This design was run with modified .lib files in place of the original ASAP7 PDK's. Gate delays, capacitances and power were changed (see the excerpt below), so these are not the results of the original ASAP7. The PDK's .lef, .gds and wire RC files are unchanged.

<file path="src/rtl/steer_en_gen.sv">
// steer_en_gen: rider-presence detection and steering-enable generation.
// Decides from the two load-cell readings whether a rider is on the platform
// and whether the load is balanced well enough to hand steering to the
// balance controller. Outputs are decoded from registered state only.
module steer_en_gen #(
  parameter int unsigned LD_W         = 12,
  parameter int unsigned MIN_RIDER_WT = 'h200,
  parameter int unsigned WT_HYST      = 'h40,
  parameter int unsigned EN_SHIFT     = 2,
  parameter int unsigned DIS_SHIFT    = 4,
  parameter int unsigned TMR_W        = 26,
  parameter int unsigned TMR_LIM      = 'h3FE56C0,
  parameter bit          FAST_SIM     = 1'b1,
  parameter int unsigned TMR_SIM      = 'h7FFF,
  parameter int unsigned OFF_CNT      = 1
) (
  input  logic                   clk,
  input  logic                   rst,
  input  logic signed [LD_W-1:0] lft_ld,
  input  logic signed [LD_W-1:0] rght_ld,
  output logic                   en_steer,
  output logic                   rider_off,
  output logic [1:0]             steer_state
);

  // Clamped loads are non-negative, so the sign bit is dropped.
  localparam int unsigned UW = LD_W - 1;

  localparam int unsigned ThrLo = MIN_RIDER_WT - WT_HYST;
  localparam int unsigned ThrHi = MIN_RIDER_WT + WT_HYST;

  localparam logic [TMR_W-1:0] Lim = FAST_SIM ? TMR_W'(TMR_SIM) : TMR_W'(TMR_LIM);

  localparam logic [7:0] OffMax   = 8'(OFF_CNT);
  localparam logic [7:0] OffLeave = 8'(OFF_CNT - 1);

  typedef enum logic [1:0] {
    StIdle  = 2'b00,
    StWait  = 2'b01,
    StSteer = 2'b10
  } state_e;

  state_e state_q, state_d;

  logic [UW-1:0]    lc, rc;
  logic [UW-1:0]    abs_diff;
  logic [LD_W-1:0]  sum;
  logic [LD_W-1:0]  diff_ext;
  logic [31:0]      sum_ext;
  logic             sum_lt_min, sum_gt_min;
  logic             diff_gt_en, diff_gt_dis;

  logic [7:0]       off_cnt_q, off_cnt_d;
  logic             rider_leave;

  logic [TMR_W-1:0] cnt_q, cnt_d;
  logic             tmr_full;
  logic             clr_tmr;

  // Clamp negative readings to zero and form sum / absolute difference.
  always_comb begin
    lc       = lft_ld[LD_W-1]  ? '0 : lft_ld[UW-1:0];
    rc       = rght_ld[LD_W-1] ? '0 : rght_ld[UW-1:0];
    sum      = {1'b0, lc} + {1'b0, rc};
    abs_diff = (lc >= rc) ? (lc - rc) : (rc - lc);
    diff_ext = {1'b0, abs_diff};
    sum_ext  = 32'(sum);
  end

  // Weight and balance comparisons, all unsigned.
  always_comb begin
    sum_lt_min  = sum_ext < ThrLo;
    sum_gt_min  = sum_ext > ThrHi;
    diff_gt_en  = diff_ext > (sum >> EN_SHIFT);
    diff_gt_dis = diff_ext > (sum - (sum >> DIS_SHIFT));
  end

  // Debounce counter: counts consecutive light cycles, saturating.
  always_comb begin
    off_cnt_d = off_cnt_q;
    if (!sum_lt_min) begin
      off_cnt_d = '0;
    end else if (off_cnt_q < OffMax) begin
      off_cnt_d = off_cnt_q + 8'd1;
    end
    rider_leave = sum_lt_min && (off_cnt_q >= OffLeave);
  end

  // Debounce counter register.
  always_ff @(posedge clk) begin
    if (rst) begin
      off_cnt_q <= '0;
    end else begin
      off_cnt_q <= off_cnt_d;
    end
  end

  // Settle timer: runs only in WAIT and holds at the limit instead of wrapping.
  always_comb begin
    cnt_d = cnt_q;
    if (clr_tmr) begin
      cnt_d = '0;
    end else if ((state_q == StWait) && (cnt_q != Lim)) begin
      cnt_d = cnt_q + 1'b1;
    end
    tmr_full = (cnt_q == Lim);
  end

  // Settle timer register.
  always_ff @(posedge clk) begin
    if (rst) begin
      cnt_q <= '0;
    end else begin
      cnt_q <= cnt_d;
    end
  end

  // State register.
  always_ff @(posedge clk) begin
    if (rst) begin
      state_q <= StIdle;
    end else begin
      state_q <= state_d;
    end
  end

  // Next-state logic; rider_leave is checked first so it wins over timer/balance.
  always_comb begin
    state_d = state_q;
    clr_tmr = 1'b0;
    unique case (state_q)
      StIdle: begin
        if (sum_gt_min) begin
          state_d = StWait;
          clr_tmr = 1'b1;
        end
      end
      StWait: begin
        if (rider_leave) begin
          state_d = StIdle;
        end else if (diff_gt_en) begin
          clr_tmr = 1'b1;
        end else if (tmr_full) begin
          state_d = StSteer;
        end
      end
      StSteer: begin
        if (rider_leave) begin
          state_d = StIdle;
        end else if (diff_gt_dis) begin
          state_d = StWait;
          clr_tmr = 1'b1;
        end
      end
      default: begin
        state_d = StIdle;
      end
    endcase
  end

  // Outputs decoded from registered state only, so they cannot glitch.
  always_comb begin
    en_steer    = (state_q == StSteer);
    rider_off   = (state_q == StIdle);
    steer_state = state_q;
  end

endmodule

</file>
<file path="config.mk">
export PLATFORM = asap7
export DESIGN_NAME = steer_en_gen
export DESIGN_NICKNAME = d
export VERILOG_FILES = /design/src/rtl/steer_en_gen.sv
export SDC_FILE = /design/constraint.sdc
export NUM_CORES = 1
export LEC_CHECK = 0
export BC_NLDM_LIB_FILES = /design/modified/asap7sc7p5t_AO_RVT_FF_nldm_211120.lib /design/modified/asap7sc7p5t_INVBUF_RVT_FF_nldm_220122.lib /design/modified/asap7sc7p5t_OA_RVT_FF_nldm_211120.lib /design/modified/asap7sc7p5t_SIMPLE_RVT_FF_nldm_211120.lib /design/modified/asap7sc7p5t_SEQ_RVT_FF_nldm_220123.lib
export BUFFER_PORTS_ARGS = -buffer_cell BUFx4_ASAP7_75t_R
export CORE_MARGIN = 1.5
export CORE_UTILIZATION = 35
export CORNER = BC
export CTS_CLUSTER_DIAMETER = 15
export DETAILED_ROUTE_END_ITERATION = 12
export HOLD_SLACK_MARGIN = 10.0
export SYNTH_ARGS = -nofsm -noshare
export SYNTH_HDL_FRONTEND = slang
export SYNTH_SLANG_ARGS = --single-unit
</file>
<file path="constraint.sdc">
# times in ps, capacitances in fF
create_clock -name clk -period 740 [get_ports clk]
set_input_delay 0 -clock clk [delete_from_list [all_inputs] [get_ports clk]]
set_output_delay 0 -clock clk [all_outputs]
set_load 5 [all_outputs]
</file>
<file path="asap7_excerpts/config.mk">
# From asap7/config.mk (excerpt)
# The design's config.mk overrides what is set with ?=.
export DONT_USE_CELLS          = *x1p*_ASAP7* *xp*_ASAP7*
export DONT_USE_CELLS          += SDF* ICG*
export IO_PLACER_H             ?= M4
export IO_PLACER_V             ?= M5
export PLACE_DENSITY ?= 0.60
export MIN_ROUTING_LAYER       ?= M2
export MIN_CLK_ROUTING_LAYER   ?= M4
export MAX_ROUTING_LAYER       ?= M7
</file>
<file path="asap7_excerpts/tech.lef">
# From asap7/lef/asap7_tech_1x_201209.lef (excerpt)
LAYER M1
  TYPE ROUTING ;
  DIRECTION VERTICAL ;
  PITCH 0.036 ;
  WIDTH 0.018 ;
END M1
LAYER M2
  TYPE ROUTING ;
  DIRECTION HORIZONTAL ;
  WIDTH 0.018 ;
  PITCH 0.045 0.036 ;
END M2
LAYER M3
  TYPE ROUTING ;
  DIRECTION VERTICAL ;
  PITCH 0.036 ;
  WIDTH 0.018 ;
END M3
LAYER M4
  TYPE ROUTING ;
  DIRECTION HORIZONTAL ;
  PITCH 0.048 ;
  WIDTH 0.024 ;
END M4
LAYER M5
  TYPE ROUTING ;
  DIRECTION VERTICAL ;
  PITCH 0.048 ;
  WIDTH 0.024 ;
END M5
LAYER M6
  TYPE ROUTING ;
  DIRECTION HORIZONTAL ;
  PITCH 0.064 ;
  WIDTH 0.032 ;
END M6
LAYER M7
  TYPE ROUTING ;
  DIRECTION VERTICAL ;
  PITCH 0.064 ;
  WIDTH 0.032 ;
  TYPE ROUTING ;
  DIRECTION VERTICAL ;
END M7
# From asap7/lef/asap7sc7p5t_28_R_1x_220121a.lef (excerpt)
SITE asap7sc7p5t
  CLASS CORE ;
  SIZE 0.054 BY 0.270 ;
END asap7sc7p5t
</file>
<file path="asap7_excerpts/setRC.tcl">
# From asap7/setRC.tcl (excerpt)
# Resistance in kohm and capacitance in fF, per um of wire. Final timing uses extracted values instead.
set_layer_rc -layer M2 -resistance 4.62311E-02 -capacitance 1.84542E-01
set_layer_rc -layer M3 -resistance 3.63251E-02 -capacitance 1.53955E-01
set_layer_rc -layer M4 -resistance 2.03083E-02 -capacitance 1.89434E-01
set_layer_rc -layer M5 -resistance 1.93005E-02 -capacitance 1.71593E-01
set_layer_rc -layer M6 -resistance 1.18619E-02 -capacitance 1.76146E-01
set_layer_rc -layer M7 -resistance 1.25311E-02 -capacitance 1.47030E-01
set_wire_rc -signal -resistance 3.23151E-02 -capacitance 1.73323E-01
set_wire_rc -clock -resistance 5.13971E-02 -capacitance 1.44549E-01
</file>
<file path="asap7_excerpts/modified/cells.lib">
/* Modified .lib (not the original ASAP7 values) */
/* An excerpt, not the whole library; the values are the modified ones that the flow read. It holds,
   for a selection of cell families, the type with the most instances after synthesis of the first
   run. It also covers part of the worst setup path after synthesis of the first run. Delay tables
   are given for some arcs of that path, cut to the rows and columns near its slews and loads. Where
   several tables fit an arc's edges, the slowest sets its delay; tables that set no delay on this
   path are left out. Further tables are examples, with their first few index points only. Units and
   nominal conditions, the same in each file, are given once. Other cells, attributes and tables are
   omitted. */
/* /design/modified/asap7sc7p5t_AO_RVT_FF_nldm_211120.lib (modified) */
library (asap7sc7p5t_AO_RVT_FF_nldm_211120) {
  delay_model : table_lookup;
  capacitive_load_unit (1,ff);
  leakage_power_unit : "1pW";
  time_unit : "1ps";
  voltage_unit : "1V";
  nom_voltage : 0.77;
  lu_table_template (delay_template_7x7_x1) {
    variable_1 : input_net_transition;
    variable_2 : total_output_net_capacitance;
  }
  cell (AO21x1_ASAP7_75t_R) {
    area : 0.08748;
    leakage_power () {
      value : 53.3098;
    }
    pin (Y) {
      direction : output;
      function : "(A1 * A2) + (B)";
    }
    pin (A1) {
      direction : input;
      capacitance : 0.582808;
    }
    pin (A2) {
      direction : input;
      capacitance : 0.596123;
    }
    pin (B) {
      direction : input;
      capacitance : 0.596395;
    }
  }
  cell (AO32x2_ASAP7_75t_R) {
    area : 0.13122;
    pin (Y) {
      direction : output;
      function : "(A1 * A2 * A3) + (B1 * B2)";
      timing () {
        related_pin : "B2";
        timing_sense : positive_unate;
        timing_type : combinational;
        when : "(A1 * A2 * !A3 * B1)";
        cell_fall (delay_template_7x7_x1) {
          index_1 ("5, 10, 20");
          index_2 ("1.44, 2.88, 5.76");
          values ( \
            "41.3061, 45.9189, 53.3001", \
            "43.567, 48.1775, 55.5468", \
            "48.3414, 52.9616, 60.3252" \
          );
        }
      }
    }
    pin (A1) {
      direction : input;
      capacitance : 0.528207;
    }
    pin (A2) {
      direction : input;
      capacitance : 0.441371;
    }
    pin (A3) {
      direction : input;
      capacitance : 0.486182;
    }
    pin (B1) {
      direction : input;
      capacitance : 0.458117;
    }
    pin (B2) {
      direction : input;
      capacitance : 0.417013;
    }
  }
}
/* /design/modified/asap7sc7p5t_INVBUF_RVT_FF_nldm_220122.lib (modified) */
library (asap7sc7p5t_INVBUF_RVT_FF_nldm_211120) {
  lu_table_template (delay_template_7x7_x1) {
    variable_1 : input_net_transition;
    variable_2 : total_output_net_capacitance;
  }
  cell (BUFx2_ASAP7_75t_R) {
    area : 0.0729;
    leakage_power () {
      value : 92.1973;
    }
    pin (Y) {
      direction : output;
      function : "A";
      timing () {
        related_pin : "A";
        timing_sense : positive_unate;
        timing_type : combinational;
        cell_rise (delay_template_7x7_x1) {
          index_1 ("5, 10, 20, 40, 80, 160");
          index_2 ("5.76, 11.52, 23.04");
          values ( \
            "39.0712, 54.824, 85.7915", \
            "42.1946, 57.9445, 88.9034", \
            "47.6916, 63.4393, 94.4202", \
            "55.4001, 71.2981, 102.293", \
            "65.5775, 81.3577, 112.541", \
            "78.7786, 94.5466, 125.523" \
          );
        }
      }
    }
    pin (A) {
      direction : input;
      capacitance : 0.611665;
    }
  }
  cell (INVx1_ASAP7_75t_R) {
    area : 0.04374;
    leakage_power () {
      value : 24.7883;
    }
    pin (Y) {
      direction : output;
      function : "!A";
    }
    pin (A) {
      direction : input;
      capacitance : 0.929854;
    }
  }
  cell (INVx3_ASAP7_75t_R) {
    area : 0.0729;
    pin (Y) {
      direction : output;
      function : "!A";
      timing () {
        related_pin : "A";
        timing_sense : negative_unate;
        timing_type : combinational;
        cell_rise (delay_template_7x7_x1) {
          index_1 ("5, 10, 20");
          index_2 ("1.44, 2.88, 5.76");
          values ( \
            "7.62842, 9.94588, 14.5005", \
            "9.72194, 12.7493, 17.5179", \
            "12.7121, 16.6685, 22.9238" \
          );
        }
      }
    }
    pin (A) {
      direction : input;
      capacitance : 2.66485;
    }
  }
}
/* /design/modified/asap7sc7p5t_OA_RVT_FF_nldm_211120.lib (modified) */
library (asap7sc7p5t_OA_RVT_FF_nldm_211120) {
  lu_table_template (delay_template_7x7_x1) {
    variable_1 : input_net_transition;
    variable_2 : total_output_net_capacitance;
  }
  cell (OA211x2_ASAP7_75t_R) {
    area : 0.11664;
    leakage_power () {
      value : 108.771;
    }
    pin (Y) {
      direction : output;
      function : "(A1 * B * C) + (A2 * B * C)";
      timing () {
        related_pin : "A1";
        timing_sense : positive_unate;
        timing_type : combinational;
        cell_rise (delay_template_7x7_x1) {
          index_1 ("5, 10, 20");
          index_2 ("1.44, 2.88, 5.76");
          values ( \
            "25.9411, 29.8063, 36.1902", \
            "27.8435, 31.5804, 37.995", \
            "31.5062, 35.3339, 41.7244" \
          );
        }
      }
    }
    pin (A1) {
      direction : input;
      capacitance : 0.524931;
    }
    pin (A2) {
      direction : input;
      capacitance : 0.553306;
    }
    pin (B) {
      direction : input;
      capacitance : 0.423906;
    }
    pin (C) {
      direction : input;
      capacitance : 0.433843;
    }
  }
}
/* /design/modified/asap7sc7p5t_SIMPLE_RVT_FF_nldm_211120.lib (modified) */
library (asap7sc7p5t_SIMPLE_RVT_FF_nldm_250407) {
  lu_table_template (delay_template_7x7) {
    variable_1 : input_net_transition;
    variable_2 : total_output_net_capacitance;
  }
  power_lut_template (power_template_7x7) {
    variable_1 : input_transition_time;
    variable_2 : total_output_net_capacitance;
  }
  cell (AND2x2_ASAP7_75t_R) {
    area : 0.08748;
    pin (Y) {
      direction : output;
      function : "(A * B)";
      timing () {
        related_pin : "A";
        timing_sense : positive_unate;
        timing_type : combinational;
        cell_rise (delay_template_7x7) {
          index_1 ("20, 40, 80");
          index_2 ("1.44, 2.88, 5.76");
          values ( \
            "21.0354, 24.0859, 29.3339", \
            "24.0744, 27.1852, 32.5264", \
            "28.1747, 31.3862, 36.8048" \
          );
        }
      }
    }
    pin (A) {
      direction : input;
      capacitance : 0.74084;
    }
    pin (B) {
      direction : input;
      capacitance : 0.755884;
    }
  }
  cell (AND3x1_ASAP7_75t_R) {
    area : 0.08748;
    cell_leakage_power : 67.7064;
    leakage_power () {
      value : 67.7064;
    }
    pin (Y) {
      direction : output;
      function : "(A * B * C)";
      internal_power () {
        related_pin : "C";
        rise_power (power_template_7x7) {
          index_1 ("5, 10, 20");
          index_2 ("0.72, 1.44");
          values ( \
            "0.336776, 0.345922", \
            "0.326846, 0.335893", \
            "0.317632, 0.323551" \
          );
        }
      }
    }
    pin (A) {
      direction : input;
      capacitance : 0.855852;
    }
    pin (B) {
      direction : input;
      capacitance : 0.802306;
    }
    pin (C) {
      direction : input;
      capacitance : 0.845496;
    }
  }
  cell (MAJx2_ASAP7_75t_R) {
    area : 0.13122;
    cell_leakage_power : 132.383;
    leakage_power () {
      value : 132.383;
    }
    pin (Y) {
      direction : output;
      function : "(A * B) + (A * C) + (B * C)";
      timing () {
        related_pin : "C";
        timing_sense : positive_unate;
        timing_type : combinational;
        when : "(!A * B)";
        cell_fall (delay_template_7x7) {
          index_1 ("10, 20, 40");
          index_2 ("1.44, 2.88");
          values ( \
            "21.666, 24.3105", \
            "24.2061, 26.845", \
            "28.3037, 31.0129" \
          );
        }
      }
    }
    pin (A) {
      direction : input;
      capacitance : 0.924125;
    }
    pin (B) {
      direction : input;
      capacitance : 1.75098;
    }
    pin (C) {
      direction : input;
      capacitance : 1.50788;
    }
  }
  cell (NAND2x1_ASAP7_75t_R) {
    area : 0.08748;
    cell_leakage_power : 65.7205;
    leakage_power () {
      value : 65.7205;
    }
    pin (Y) {
      direction : output;
      function : "(!A) + (!B)";
      timing () {
        related_pin : "A";
        timing_sense : negative_unate;
        timing_type : combinational;
        cell_rise (delay_template_7x7) {
          index_1 ("5, 10, 20");
          index_2 ("0.72, 1.44, 2.88");
          values ( \
            "13.3385, 16.7824, 23.4768", \
            "16.1576, 19.6221, 26.3621", \
            "21.1462, 25.2683, 32.2741" \
          );
        }
      }
    }
    pin (A) {
      direction : input;
      capacitance : 1.03582;
    }
    pin (B) {
      direction : input;
      capacitance : 1.03733;
    }
  }
  cell (NOR2x1_ASAP7_75t_R) {
    area : 0.08748;
    cell_leakage_power : 38.5332;
    leakage_power () {
      value : 38.5332;
    }
    pin (Y) {
      direction : output;
      function : "(!A * !B)";
      timing () {
        related_pin : "A";
        timing_sense : negative_unate;
        timing_type : combinational;
        cell_rise (delay_template_7x7) {
          index_1 ("5, 10, 20");
          index_2 ("0.72, 1.44");
          values ( \
            "9.19834, 11.7593", \
            "10.8506, 13.4933", \
            "12.9791, 16.13" \
          );
        }
      }
    }
    pin (A) {
      direction : input;
      capacitance : 1.1766;
    }
    pin (B) {
      direction : input;
      capacitance : 1.19253;
    }
  }
  cell (OR3x1_ASAP7_75t_R) {
    area : 0.08748;
    cell_leakage_power : 45.1402;
    leakage_power () {
      value : 45.1402;
    }
    pin (Y) {
      direction : output;
      function : "(A) + (B) + (C)";
      timing () {
        related_pin : "B";
        timing_sense : positive_unate;
        timing_type : combinational;
        cell_fall (delay_template_7x7) {
          index_1 ("20, 40");
          index_2 ("1.44, 2.88, 5.76");
          values ( \
            "27.2832, 31.929, 39.9912", \
            "31.2038, 36.0017, 44.2097" \
          );
        }
      }
    }
    pin (A) {
      direction : input;
      capacitance : 0.92171;
    }
    pin (B) {
      direction : input;
      capacitance : 0.864594;
    }
    pin (C) {
      direction : input;
      capacitance : 0.911238;
    }
  }
  cell (XNOR2x2_ASAP7_75t_R) {
    area : 0.16038;
    cell_leakage_power : 117.317;
    leakage_power () {
      value : 117.317;
    }
    pin (Y) {
      direction : output;
      function : "(A * B) + (!A * !B)";
      timing () {
        related_pin : "A";
        timing_sense : negative_unate;
        timing_type : combinational;
        when : "!B";
        cell_fall (delay_template_7x7) {
          index_1 ("40, 80");
          index_2 ("1.44, 2.88, 5.76");
          values ( \
            "58.228, 62.9747, 70.8169", \
            "66.4618, 71.1985, 79.0642" \
          );
        }
      }
      internal_power () {
        related_pin : "B";
        rise_power (power_template_7x7) {
          index_1 ("5, 10");
          index_2 ("1.44, 2.88, 5.76");
          values ( \
            "1.4222, 1.44464, 1.46369", \
            "1.40861, 1.42971, 1.44993" \
          );
        }
      }
    }
    pin (A) {
      direction : input;
      capacitance : 1.51514;
    }
    pin (B) {
      direction : input;
      capacitance : 1.42008;
    }
  }
}
/* /design/modified/asap7sc7p5t_SEQ_RVT_FF_nldm_220123.lib (modified) */
library (asap7sc7p5t_SEQ_RVT_FF_nldm_220123) {
  lu_table_template (delay_template_7x7) {
    variable_1 : input_net_transition;
    variable_2 : total_output_net_capacitance;
  }
  power_lut_template (passive_power_template_7x1) {
    variable_1 : input_transition_time;
  }
  cell (DFFHQNx1_ASAP7_75t_R) {
    area : 0.2916;
    leakage_power () {
      value : 134.121;
    }
    pin (QN) {
      direction : output;
      function : "IQN";
      timing () {
        related_pin : "CLK";
        timing_sense : non_unate;
        timing_type : rising_edge;
        cell_rise (delay_template_7x7) {
          index_1 ("5, 10, 20");
          index_2 ("0.72, 1.44");
          values ( \
            "51.9825, 57.1127", \
            "54.4048, 59.4737", \
            "58.3532, 63.4865" \
          );
        }
      }
    }
    pin (CLK) {
      direction : input;
      capacitance : 0.631632;
      internal_power () {
        when : "(!D * !QN)";
        fall_power (passive_power_template_7x1) {
          index_1 ("5, 10");
          values ( \
            "0.890524, 0.883336" \
          );
        }
      }
    }
    pin (D) {
      direction : input;
      capacitance : 0.751833;
    }
    ff (IQN,IQNN) {
      clocked_on : "CLK";
      next_state : "!D";
    }
  }
}
</file>
Results with the modified .lib:
The excerpt's cells in the synthesized netlist of the first run.
Cells by type: AND3x1 (number 63, total area 5.511 um2); AND2x2 (number 60, total area 5.249 um2); AO21x1 (number 54, total area 4.724 um2); NAND2x1 (number 43, total area 3.762 um2); INVx1 (number 40, total area 1.750 um2); XNOR2x2 (number 39, total area 6.255 um2); OR3x1 (number 36, total area 3.149 um2); BUFx2 (number 35, total area 2.552 um2); OA211x2 (number 31, total area 3.616 um2); NOR2x1 (number 30, total area 2.624 um2); DFFHQNx1 (number 28, total area 8.165 um2); MAJx2 (number 13, total area 1.706 um2); AO32x2 (number 1, total area 0.131 um2); INVx3 (number 1, total area 0.073 um2); types not in the excerpt (35) (number 311, total area 41.495 um2); all cells (number 785, total area 90.760 um2).

Cell delays on the worst setup path before layout of the first run. Ideal clock, no wire load.

Path kind: input port to flip-flop. Arrival at the input port: 0.0 ps.

Arc by arc: INVx3 (pins A to Y, edges fall to rise, input slew 0.0 ps, load 4.12 fF, arc delay 9.0 ps); BUFx2 (pins A to Y, edges rise to rise, input slew 15.5 ps, load 6.94 fF, arc delay 48.4 ps); BUFx2 (pins A to Y, edges rise to rise, input slew 47.8 ps, load 7.03 fF, arc delay 60.9 ps); AND2x2 (pins A to Y, edges rise to rise, input slew 49.8 ps, load 5.46 fF, arc delay 33.0 ps); FAx1 (pins CI to CON, edges rise to fall, input slew 25.3 ps, load 2.91 fF, arc delay 27.3 ps); AO221x1 (pins C to Y, edges fall to fall, input slew 39.9 ps, load 0.41 fF, arc delay 43.1 ps); AO32x2 (pins B2 to Y, edges fall to fall, input slew 12.5 ps, load 3.72 fF, arc delay 51.5 ps); XOR2x2 (pins A to Y, edges fall to rise, input slew 25.8 ps, load 10.51 fF, arc delay 78.4 ps); XNOR2x2 (pins A to Y, edges rise to fall, input slew 65.4 ps, load 2.17 fF, arc delay 65.9 ps); AO211x2 (pins C to Y, edges fall to fall, input slew 21.3 ps, load 2.77 fF, arc delay 36.1 ps); AO31x2 (pins A3 to Y, edges fall to fall, input slew 18.2 ps, load 6.18 fF, arc delay 39.0 ps); MAJx2 (pins C to Y, edges fall to fall, input slew 28.9 ps, load 2.38 fF, arc delay 27.8 ps); XNOR2x1 (pins B to Y, edges fall to rise, input slew 12.9 ps, load 3.58 fF, arc delay 31.2 ps); XNOR2x2 (pins B to Y, edges rise to fall, input slew 59.5 ps, load 0.86 fF, arc delay 57.5 ps); OR4x1 (pins C to Y, edges fall to fall, input slew 15.2 ps, load 2.37 fF, arc delay 35.7 ps); OR3x1 (pins B to Y, edges fall to fall, input slew 20.1 ps, load 1.49 fF, arc delay 27.5 ps); AO21x1 (pins A2 to Y, edges fall to fall, input slew 13.5 ps, load 1.41 fF, arc delay 28.5 ps); BUFx6f (pins A to Y, edges fall to fall, input slew 17.0 ps, load 9.53 fF, arc delay 38.4 ps); BUFx12f (pins A to Y, edges fall to fall, input slew 23.8 ps, load 5.76 fF, arc delay 35.9 ps); AO21x2 (pins A1 to Y, edges fall to fall, input slew 14.2 ps, load 0.75 fF, arc delay 30.3 ps).

Arrival time: 805.3 ps. Required time: 723.0 ps. Path slack: -82.3 ps.

Results with the modified .lib:
==> summary.txt, run 1 <==
Run status
  • Status: finished, final reports clean

Synth
  • Ys flop type: DFFHQNx1
  • Synth Warn #: 1
  • Cells after Synth: approximately 800
  • Seq/Total Area, Yosys: 8.996%
  • Syn avg cell area: 0.1156 sq um
  • Syn Nets: roughly 810
  • Synth Register Bits: 28
  • Netlist cell types: just under 50
  • Ys async rst share: 0%
  • Mapped cell area: around 90 sq um

Global routing
  • Global-route wire length before repair: 3330 um
  • Largest net degree at the start of global routing: 27
  • GR Overflow Total: 0
  • Vias in the first global route: 6971
  • GRT Util Overall: under 10%

Place
  • RePlAce Congestion: roughly 0.6
  • Area post-placement: 105.4 sq um
  • Half-perimeter wire length after placement: around 1700 um
  • # port buffers: 29

Detailed routing
  • Antenna viol nets, final: 0
  • Routed vias/inst: 7.623
  • DRC Markers: 0
  • Initial DRC Count: approximately 140
  • Final wirelength: around 2100 um
  • Wire per inst: between 2 and 2.5 um
  • Vias: approximately 7800
  • Drt pass-1 iters: 3

Power
  • Leak: 65.21 nW
  • Sequential share of power: roughly 16%
  • Power density cells: around 4300 nW/um^2
  • Switch share: between 40% and 50%
  • Pint: between 0.2 and 0.25 mW
  • Peak VDD IR: roughly 2.2 mV
  • NetSw: around 0.21 mW
  • Comb pwr share: a little under 80%
  • Clock power share: between 6 and 7%

Timing
  • Final Cycle Share: approximately 93%
  • Layout Skew: between 7 and 8 ps
  • Tightest Pin Transition: approximately 120 ps
  • Final setup fails: 0
  • RSZ-0062 raised after global routing: false
  • Slew Limit Fails: 0
  • Post-route minimum period: between 600 and 700 ps
  • Slew headroom: 63.63%
  • Upper clock frequency limit: about 1500 MHz
  • Final hold violation count: 0

Flow run
  • Max_cap viols: 0

Clock network
  • Post-CTS Resized: 0
  • TritonCTS clock tree: done
  • Clk pin slew, worst setup/hold paths: approximately 49 ps
  • Longest Clk Path Bufs: 2
  • CTS hold repair buffers: 4
  • CTS Buf Count: 3
  • Root buffer cell: BUFx4
  • Setup Buffers After CTS: 0
  • Clk sinks: 28
  • Clock Latency Late Sink: between 90 and 100 ps
  • H-tree Lvls: 1

Floorplan
  • Row count: 59
  • Initial Util: between 30% and 40%
  • Die area: 364.9 sq um
  • Die width: ~19 um
  • Core box area: between 200 and 300 sq um
  • Die outline height: 19.10 um
  • # IOs: 30

Setup path
  • Worst Path Max Fanout: 26
  • Critical path's largest stage delay: about 75 ps
  • Crit end category: flop
  • Buf/Inv on CP: 3
  • Crit-path cells: BUFx4, BUFx6f, NOR2x2, BUFx3, OA21x2, AO221x1, AND3x4, OAI21x1, AO21x2, AO32x1, AOI211x1, XNOR2x2, XNOR2x2, AND4x1, OA31x2, OA21x2, AND3x1, AO21x2
  • WP data arrival: ~760 ps
  • Critical path's top delay family: compound AO/OA/AOI/OAI gates
  • Worst Path Required: 816 ps
  • Worst path slowest cell: XNOR2x2
  • Setup CP Type: primary input to flop
  • Critical Path Source Type: primary input

Final layout
  • Antenna cells: 0
  • Fill count: ~1300
  • FF/Latch Area: just over 8 sq um
  • Utilization after layout: around two fifths
  • Area of the multi-input gates: 75.36 sq um
  • Share of cells above drive strength 1: 50.39%
  • Nets@finish: between 900 and 1000
  • Final Cell Area: ~110 sq um
  • Area growth, synth to finish: 16.88%

Hold path
  • Min-Delay Path Class: primary input to flop
## power by group through the flow
stage | sequential, mW | combinational, mW | clock, mW
after CTS | 0.0736 | 0.349 | 0.0304
after floorplan | 0.0751 | 0.294 | 0
final | 0.0736 | 0.348 | 0.0299
after global placement | 0.0758 | 0.347 | 0
after detailed placement | 0.0758 | 0.348 | 0
after global routing | 0.0739 | 0.363 | 0.0316
## registers in the layout, indices dropped and copies added (netlist names)
name	count
cnt_q	26
steer_state	2
## area by class of cell
type,instances,share of cell area [%]
flip-flops and latches,28,7.697
clock buffers,3,0.2886
multi-input cells,655,71.04
clock inverters,1,0.06872
repair buffers,177,15.71
well taps,118,3.244
inverters,45,1.952
## worst register-to-register path: cells and delay by family (launching register included)
kind                      cells  stage delay, ps
xor gates and xnor gates      1              54
and+or+nand+nor              13             417
DFF                           1              91
AOI/OAI and AO/OA             1              24
## routing by layer
metal / GRT usage (%) / wire (um) / vias up
M6: 0 / 0 / 0
M7: 0 / 0 / -
M1: - / - / 3166
M4: 0.6171 / 114 / 17
M2: 16.47 / 890 / 4367
M5: 0.4819 / 16 / 0
M3: 14.13 / 1069 / 279
## synth_stat cells, drive strengths merged (4+ instances only)
| cell type | instances | area [sq um] |
|---|---|---|
| OR2 | 18 | 1.575 |
| NAND2 | 44 | 3.907 |
| XNOR2 | 40 | 6.430 |
| AOI21 | 12 | 1.400 |
| AOI221 | 5 | 1.021 |
| AO221 | 16 | 2.333 |
| AND2 | 60 | 5.249 |
| AND5 | 6 | 0.6998 |
| MAJ | 13 | 1.706 |
| OR3 | 36 | 3.149 |
| AND3 | 65 | 5.919 |
| OAI22 | 5 | 0.7290 |
| OR4 | 23 | 2.347 |
| AND4 | 19 | 1.939 |
| AO211 | 14 | 3.266 |
| NOR3 | 8 | 1.283 |
| XOR2 | 22 | 3.528 |
| AO22 | 5 | 0.6561 |
| AOI211 | 7 | 1.225 |
| BUF | 57 | 5.351 |
| DFFHQN | 28 | 8.165 |
| NAND3 | 6 | 0.9623 |
| NOR2 | 31 | 2.770 |
| OR5 | 8 | 0.9331 |
| AOI22 | 11 | 1.604 |
| OA211 | 31 | 3.616 |
| OA221 | 4 | 0.9331 |
| INV | 45 | 2.056 |
| OAI21 | 18 | 2.100 |
| OA21 | 28 | 2.858 |
| OA31 | 9 | 1.968 |
| AO32 | 8 | 0.9477 |
| AO21 | 76 | 6.969 |
## through the flow
| step | instances | hold WS (ps) | TNS, ps | setup slack (ps) | power (mW) |
|---|---|---|---|---|---|
| after global routing | 1027 | 31.57 | 0 | 33.83 | 0.4680 |
| final | 1027 | 29.67 | 0 | 52.57 | 0.4517 |
| after global placement | 1019 | 42.87 | -1060 | -41.82 | 0.4224 |
| after floorplan | 785 | 38.13 | -898.2 | -41.92 | 0.3691 |
| after CTS | 1027 | 28.58 | 0 | 56.68 | 0.4527 |
| after detailed placement | 1019 | 42.84 | -1077 | -42.60 | 0.4234 |
## layout by cell type (no fill, tap or decap), types with 7 or more instances in the layout
master and n:
AND2x2 59, AND3x1 62, AND4x1 19, AO211x2 14, AO21x1 54, AO21x2 22
AO221x1 16, AO32x1 7, AOI211x1 7, AOI21x1 12, AOI22x1 11, BUFx3 130
BUFx4 32, BUFx6f 14, DFFHQNx1 28, INVx1 40, MAJx2 13, NAND2x1 43
NOR2x1 30, NOR3x1 8, OA211x2 31, OA21x2 28, OA31x2 9, OAI21x1 18
OR2x2 18, OR3x1 36, OR4x1 23, OR5x1 8, XNOR2x2 39, XOR2x2 22
## cell families (layout without fill, tap and decap cells)
family,count (synthesis),in the layout,share of synthesized area (%)
simple gates,324,324,33.86
buf+inv,102,226,8.161
fa+ha+maj,14,14,2.104
xor+xnor,62,62,10.97
compound gates,255,255,35.90
flops,28,28,8.996
## worst paths after layout
kind	from	to	slack, ps	depth (start not counted)
max	lft_ld[11]	cnt_q[6]$_SDFFE_PP0P_	53	18
min	rst	steer_state[1]$_SDFFE_PP0P_	30	6
max reg2reg	cnt_q[6]$_SDFFE_PP0P_	cnt_q[25]$_SDFFE_PP0P_	142	15
min reg2reg	cnt_q[0]$_SDFFE_PP0P_	cnt_q[0]$_SDFFE_PP0P_	98	3
No activity file was read; power rests on OpenSTA's default activity.
==> inputs of run 2 (changes only) <==
CTS_BUF_LIST = BUFx16f_ASAP7_75t_R   (was unset)
clock period = 857 ps   (was 740 ps; I/O delays follow)
Results with the modified .lib:
==> run 2 against run 1 <==
Effect of this change:
- global-route usage shrank 0.38 points
- count of clock-buffer cells in the layout is the same
- setup slack lost 19 ps
- clock power grew 56%
- hold slack gained 2.7 ps
- via count shrank 6.9%
- critical endpoint is now cnt_q[9]$_SDFFE_PP0P_
- critical path type unchanged
- clock skew shrank 3.7 ps
- largest cell class unchanged
- sequential power shrank 15%
- power shrank 18%
==> summary.txt, run 2 (synthesis gave the netlist of run 1 again) <==
Timing
  • Fin Setup TNS: 0 ps
  • Upper clock frequency limit: between 1000 and 1500 MHz
  • Slew Limit Fails: 0
  • Final setup fails: 0
  • Final hold violation count: 0
  • Slew headroom: 33.10%
  • Post-route minimum period: a little over 800 ps
  • RSZ-0062 raised after global routing: false
  • Layout Skew: 3.407 ps
  • Final Cycle Share: around 96%
  • Tightest Pin Transition: 214.1 ps

Final layout
  • Nets@finish: between 800 and 900
  • Antenna cells: 0
  • Final Cell Area: roughly 94 sq um
  • Register with the highest flop count: cnt_q
  • Commonest cells after routing, fill and taps aside: 63 x AND3x1, 60 x AND2x2, 54 x AO21x1
  • Utilization after layout: a little under two fifths
  • Most common cell after layout, fill and taps aside: AND3x1
  • Share of cells above drive strength 1: roughly two fifths
  • Largest register FFs: 26
  • Area growth, synth to finish: 3.679%

Detailed routing
  • Vias: around 7300
  • Antenna viol nets, final: 0
  • Final wirelength: 1990 um
  • Routed vias/inst: 8.162
  • Initial DRC Count: roughly 170
  • Drt pass-1 iters: 4
  • DRC Markers: 0
  • Wire per inst: approximately 2.2 um

Power
  • Leak: between 50 and 60 nW
  • Peak VDD IR: about 1.7 mV
  • Power density cells: between 3000 and 4000 nW/um^2
  • Total power after layout: between 0.3 and 0.4 mW

Place
  • RePlAce Congestion: approximately 0.57
  • Half-perimeter wire length after placement: 1562 um
  • # port buffers: 29
  • Area post-placement: slightly above 90 sq um

Global routing
  • GR Overflow Total: 0
  • GRT Util Overall: under 10%
  • Largest net degree at the start of global routing: 48
  • Global-route wire length before repair: roughly 3200 um
  • Vias in the first global route: ~6400

Clock network
  • H-tree Lvls: 1
  • CTS Buf Count: 3
  • Longest Clk Path Bufs: 2
  • Root buffer cell: BUFx16f
  • Setup Buffers After CTS: 0
  • Clk pin slew, worst setup/hold paths: between 20 and 25 ps
  • CTS hold repair buffers: 2
  • Clock Latency Late Sink: roughly 64 ps
  • Clk sinks: 28
  • Post-CTS Resized: 0
  • TritonCTS clock tree: done

Floorplan
  • Core box area: 255.5 sq um
  • Die area: between 300 and 400 sq um
  • Die width: roughly 19 um
  • # IOs: 30
  • Die outline height: 19.10 um
  • Initial Util: 35.52%
  • Row count: 59

Setup path
  • Critical path's top delay family: compound AO/OA/AOI/OAI gates
  • Worst path slowest cell: AO21x1
  • Worst Path Required: 918 ps
  • Crit-path cells: BUFx4, INVx2, OA211x2, AO221x1, INVx1, AND2x2, AO21x2, AO32x1, AOI211x1, XNOR2x2, OA21x2, OAI21x1, AO221x1, OA221x2, AO21x1, AO21x2
  • Crit end category: flop
  • Setup CP Type: primary input to flop
  • Worst Path Max Fanout: 27
  • WP data arrival: approximately 900 ps
  • Buf/Inv on CP: 3
  • Critical Path Source Type: primary input
  • Critical path's largest stage delay: 98 ps

Run status
  • Status: finished, final reports clean

Flow run
  • Max_cap viols: 0

Hold path
  • Min-Delay Path Class: primary input to flop
==> run 2: cell count changes in the layout (fill, tap and decap cells not counted), sizes merged <==
cell  delta
BUF    -134
==> run 2: final cells by class <==
cell class                 instances  area, sq um
inverter                          45        2.056
tap                              118        3.441
fill                            1247        161.4
clock buffer                       3       0.9623
timing repair buffer              43        4.214
sequential                        28        8.165
multi-input combinational        655        75.19
clock inverter                     1      0.07290
==> run 2: layer usage <==
metal,global-route usage [%],wire length (um)
M3,12.84,968
M2,16.06,879
M4,0.5639,126
M5,0.5366,17
M6,0,0
M7,0,0
==> run 2: through the flow <==
| stage | cells | hold slack [ps] | worst slack, ps |
|---|---|---|---|
| 2_1_floorplan | 785 | 38.13 | 34.74 |
| 3_5_place_dp | 887 | 42.73 | -39.86 |
| 4_1_cts | 893 | 31.33 | 42.59 |
| 3_3_place_gp | 887 | 42.73 | -29.55 |
| 6_report | 893 | 32.37 | 33.90 |
| 5_1_grt | 893 | 34.04 | 3.789 |
==> run 2: final timing paths <==
check	from	to	slack, ps	cells past startpoint
setup / recovery	lft_ld[11]	cnt_q[9]$_SDFFE_PP0P_	34	16
hold / removal	rst	steer_state[0]$_SDFFE_PP0P_	32	4
setup reg to reg	cnt_q[6]$_SDFFE_PP0P_	cnt_q[25]$_SDFFE_PP0P_	226	15
hold reg to reg	cnt_q[0]$_SDFFE_PP0P_	cnt_q[0]$_SDFFE_PP0P_	98	3
==> run 2: worst min-delay path, stage by stage <==
cell and delay [ps]:
BUFx2 20, BUFx4 46, BUFx2 37, AOI21x1 11
==> run 2: report_power, final <==
group	switching, mW	internal (mW)	total (mW)
Combinational	0.150	0.112	0.261
Sequential	0.00160	0.0613	0.0629
Clock	0.0219	0.0247	0.0466
Total	0.173	0.198	0.371
==> inputs of run 3 (changes only) <==
GPL_ROUTABILITY_DRIVEN = 0   (was unset)
PLACE_DENSITY = 0.59   (was unset)
Results with the modified .lib:
==> run 3 against run 2 <==
Effect of this change:
- final cell count fell by 0.22%
- largest cell class unchanged
- critical path depth rose by 2
- sequential share of layout area barely moved
- register-to-register slack got worse by 6 ps
- global-route usage barely moved
- hold slack improved by 0.25 ps
==> summary.txt, run 3 (synthesis gave the netlist of run 1 again) <==
Run status
  • Status: finished, final reports clean

Clock network
  • Clock Latency Late Sink: between 60 and 70 ps
  • Clk sinks: 28
  • Post-CTS Resized: 0
  • H-tree Lvls: 1
  • CTS Buf Count: 3
  • TritonCTS clock tree: done
  • Setup Buffers After CTS: 0
  • Clk pin slew, worst setup/hold paths: ~22 ps
  • Root buffer cell: BUFx16f
  • Longest Clk Path Bufs: 2
  • CTS hold repair buffers: 2

Floorplan
  • Die width: ~19 um
  • Die outline height: 19.10 um
  • Row count: 59
  • Die area: approximately 360 sq um
  • Core box area: about 260 sq um
  • # IOs: 30
  • Initial Util: 35.52%

Setup path
  • R2R Path Start: cnt_q[6]$_SDFFE_PP0P_
  • Reg-to-reg endpoint: cnt_q[25]$_SDFFE_PP0P_
  • Worst Path Required: 918 ps
  • R2R Setup Slk: 220 ps
  • Critical path launch point: lft_ld[11]
  • Worst Path Max Fanout: 27
  • Crit end category: flop
  • WP data arrival: just under 900 ps
  • Critical Path Source Type: primary input
  • Worst R2R Path Depth: 15
  • Setup CP Type: primary input to flop
  • Worst Setup EP: cnt_q[19]$_SDFFE_PP0P_

Timing
  • Final Cycle Share: a little over nine tenths
  • Upper clock frequency limit: approximately 1200 MHz
  • RSZ-0062 raised after global routing: false
  • Layout Skew: approximately 3.7 ps
  • Slew headroom: about a third
  • Post-route minimum period: about 800 ps
  • Final setup fails: 0
  • Final setup margin: between 50 and 60 ps
  • Fin Setup TNS: 0 ps
  • Final hold violation count: 0
  • Tightest Pin Transition: around 210 ps
  • Slew Limit Fails: 0

Final layout
  • Share of cells above drive strength 1: between 40 and 50%
  • Commonest cells after routing, fill and taps aside: 63 x AND3x1, 60 x AND2x2, 54 x AO21x1
  • Final Cell Area: roughly 94 sq um
  • Utilization after layout: between 30 and 40%
  • Area growth, synth to finish: 3.615%
  • Most common cell after layout, fill and taps aside: AND3x1
  • Fill count: approximately 1300
  • FF/Latch Area: roughly 8.2 sq um
  • Antenna cells: 0
  • Largest register FFs: 26
  • Register with the highest flop count: cnt_q
  • Nets@finish: ~800
  • Area of the multi-input gates: ~75 sq um

Power
  • Comb pwr share: 70.4%
  • Clock power share: roughly an eighth
  • NetSw: roughly 0.17 mW
  • Total power after layout: roughly 0.37 mW
  • Power density cells: slightly below 4000 nW/um^2
  • Switch share: 46.70%
  • Peak VDD IR: around 2.6 mV
  • Sequential share of power: around 17%
  • Leak: ~54 nW
  • Pint: just under 0.2 mW

Global routing
  • Largest net degree at the start of global routing: 48
  • Global-route wire length before repair: roughly 3100 um
  • Vias in the first global route: 6309
  • GRT Util Overall: ~6.2%
  • GR Overflow Total: 0

Detailed routing
  • Vias: 7403
  • Final wirelength: approximately 2000 um
  • Antenna viol nets, final: 0
  • Initial DRC Count: approximately 240
  • Wire per inst: ~2.2 um
  • Drt pass-1 iters: 4
  • Routed vias/inst: about 8.3
  • DRC Markers: 0

Place
  • Area post-placement: 92.86 sq um
  • # port buffers: 29
  • Worst slack, placed: -23.56 ps
  • Half-perimeter wire length after placement: roughly 1600 um

Hold path
  • Hold path cells: 4
  • Min-Delay Path Class: primary input to flop

Flow run
  • Max_cap viols: 0
run 3: cell count changes in the layout (fill, tap and decap cells not counted):
cell,change
BUFx6f,+2
BUFx3,-4
run 3: critical path, stage by stage:
cell and delay, ps:
BUFx4 47, INVx2 26, BUFx6f 43, AND2x2 31
FAx1 22, AO221x1 41, AO32x2 55, XOR2x2 84
XNOR2x2 70, AO211x2 37, AO31x2 41, MAJx2 29
XNOR2x1 32, XNOR2x2 59, OR4x1 36, OR3x1 28
AO21x1 96, AO21x2 71
run 3: layout make-up:
class / count / share of cell area, %
clock buffer: 3 / 1.023
timing repair buffer: 41 / 4.419
inverter: 45 / 2.186
multi-input combinational: 655 / 79.95
sequential: 28 / 8.682
tap: 118 / 3.659
clock inverter: 1 / 0.07752
run 3: metrics by stage:
stage	hold WS, ps	std cells
detailed placement	42.63	885
CTS	31.69	891
floorplan	38.13	785
global placement	42.98	885
finish	32.61	891
global route	34.41	891
run 3: power by group through the flow:
stage / Sequential [mW] / Combinational [mW] / Clock (mW)
finish: 0.0629 / 0.261 / 0.0466
global route: 0.0631 / 0.271 / 0.0486
CTS: 0.0629 / 0.261 / 0.0470
detailed placement: 0.0654 / 0.261 / 0
global placement: 0.0654 / 0.260 / 0
floorplan: 0.0649 / 0.252 / 0
run 3: worst min-delay path by stage:
stage                     from                     endpoint
after detailed placement   rst  steer_state[0]$_SDFFE_PP0P_
final                      rst  steer_state[0]$_SDFFE_PP0P_
after floorplan            rst  steer_state[0]$_SDFFE_PP0P_
after CTS                  rst  steer_state[0]$_SDFFE_PP0P_
after global routing       rst  steer_state[0]$_SDFFE_PP0P_
after global placement     rst  steer_state[0]$_SDFFE_PP0P_
run 3: per-layer routing:
layer  global-route usage [%]  wire length (um)
M2                      16.07               873
M5                     0.7338                21
M6                          0                 0
M7                          0                 0
M3                      12.72               977
M4                     0.4469               122
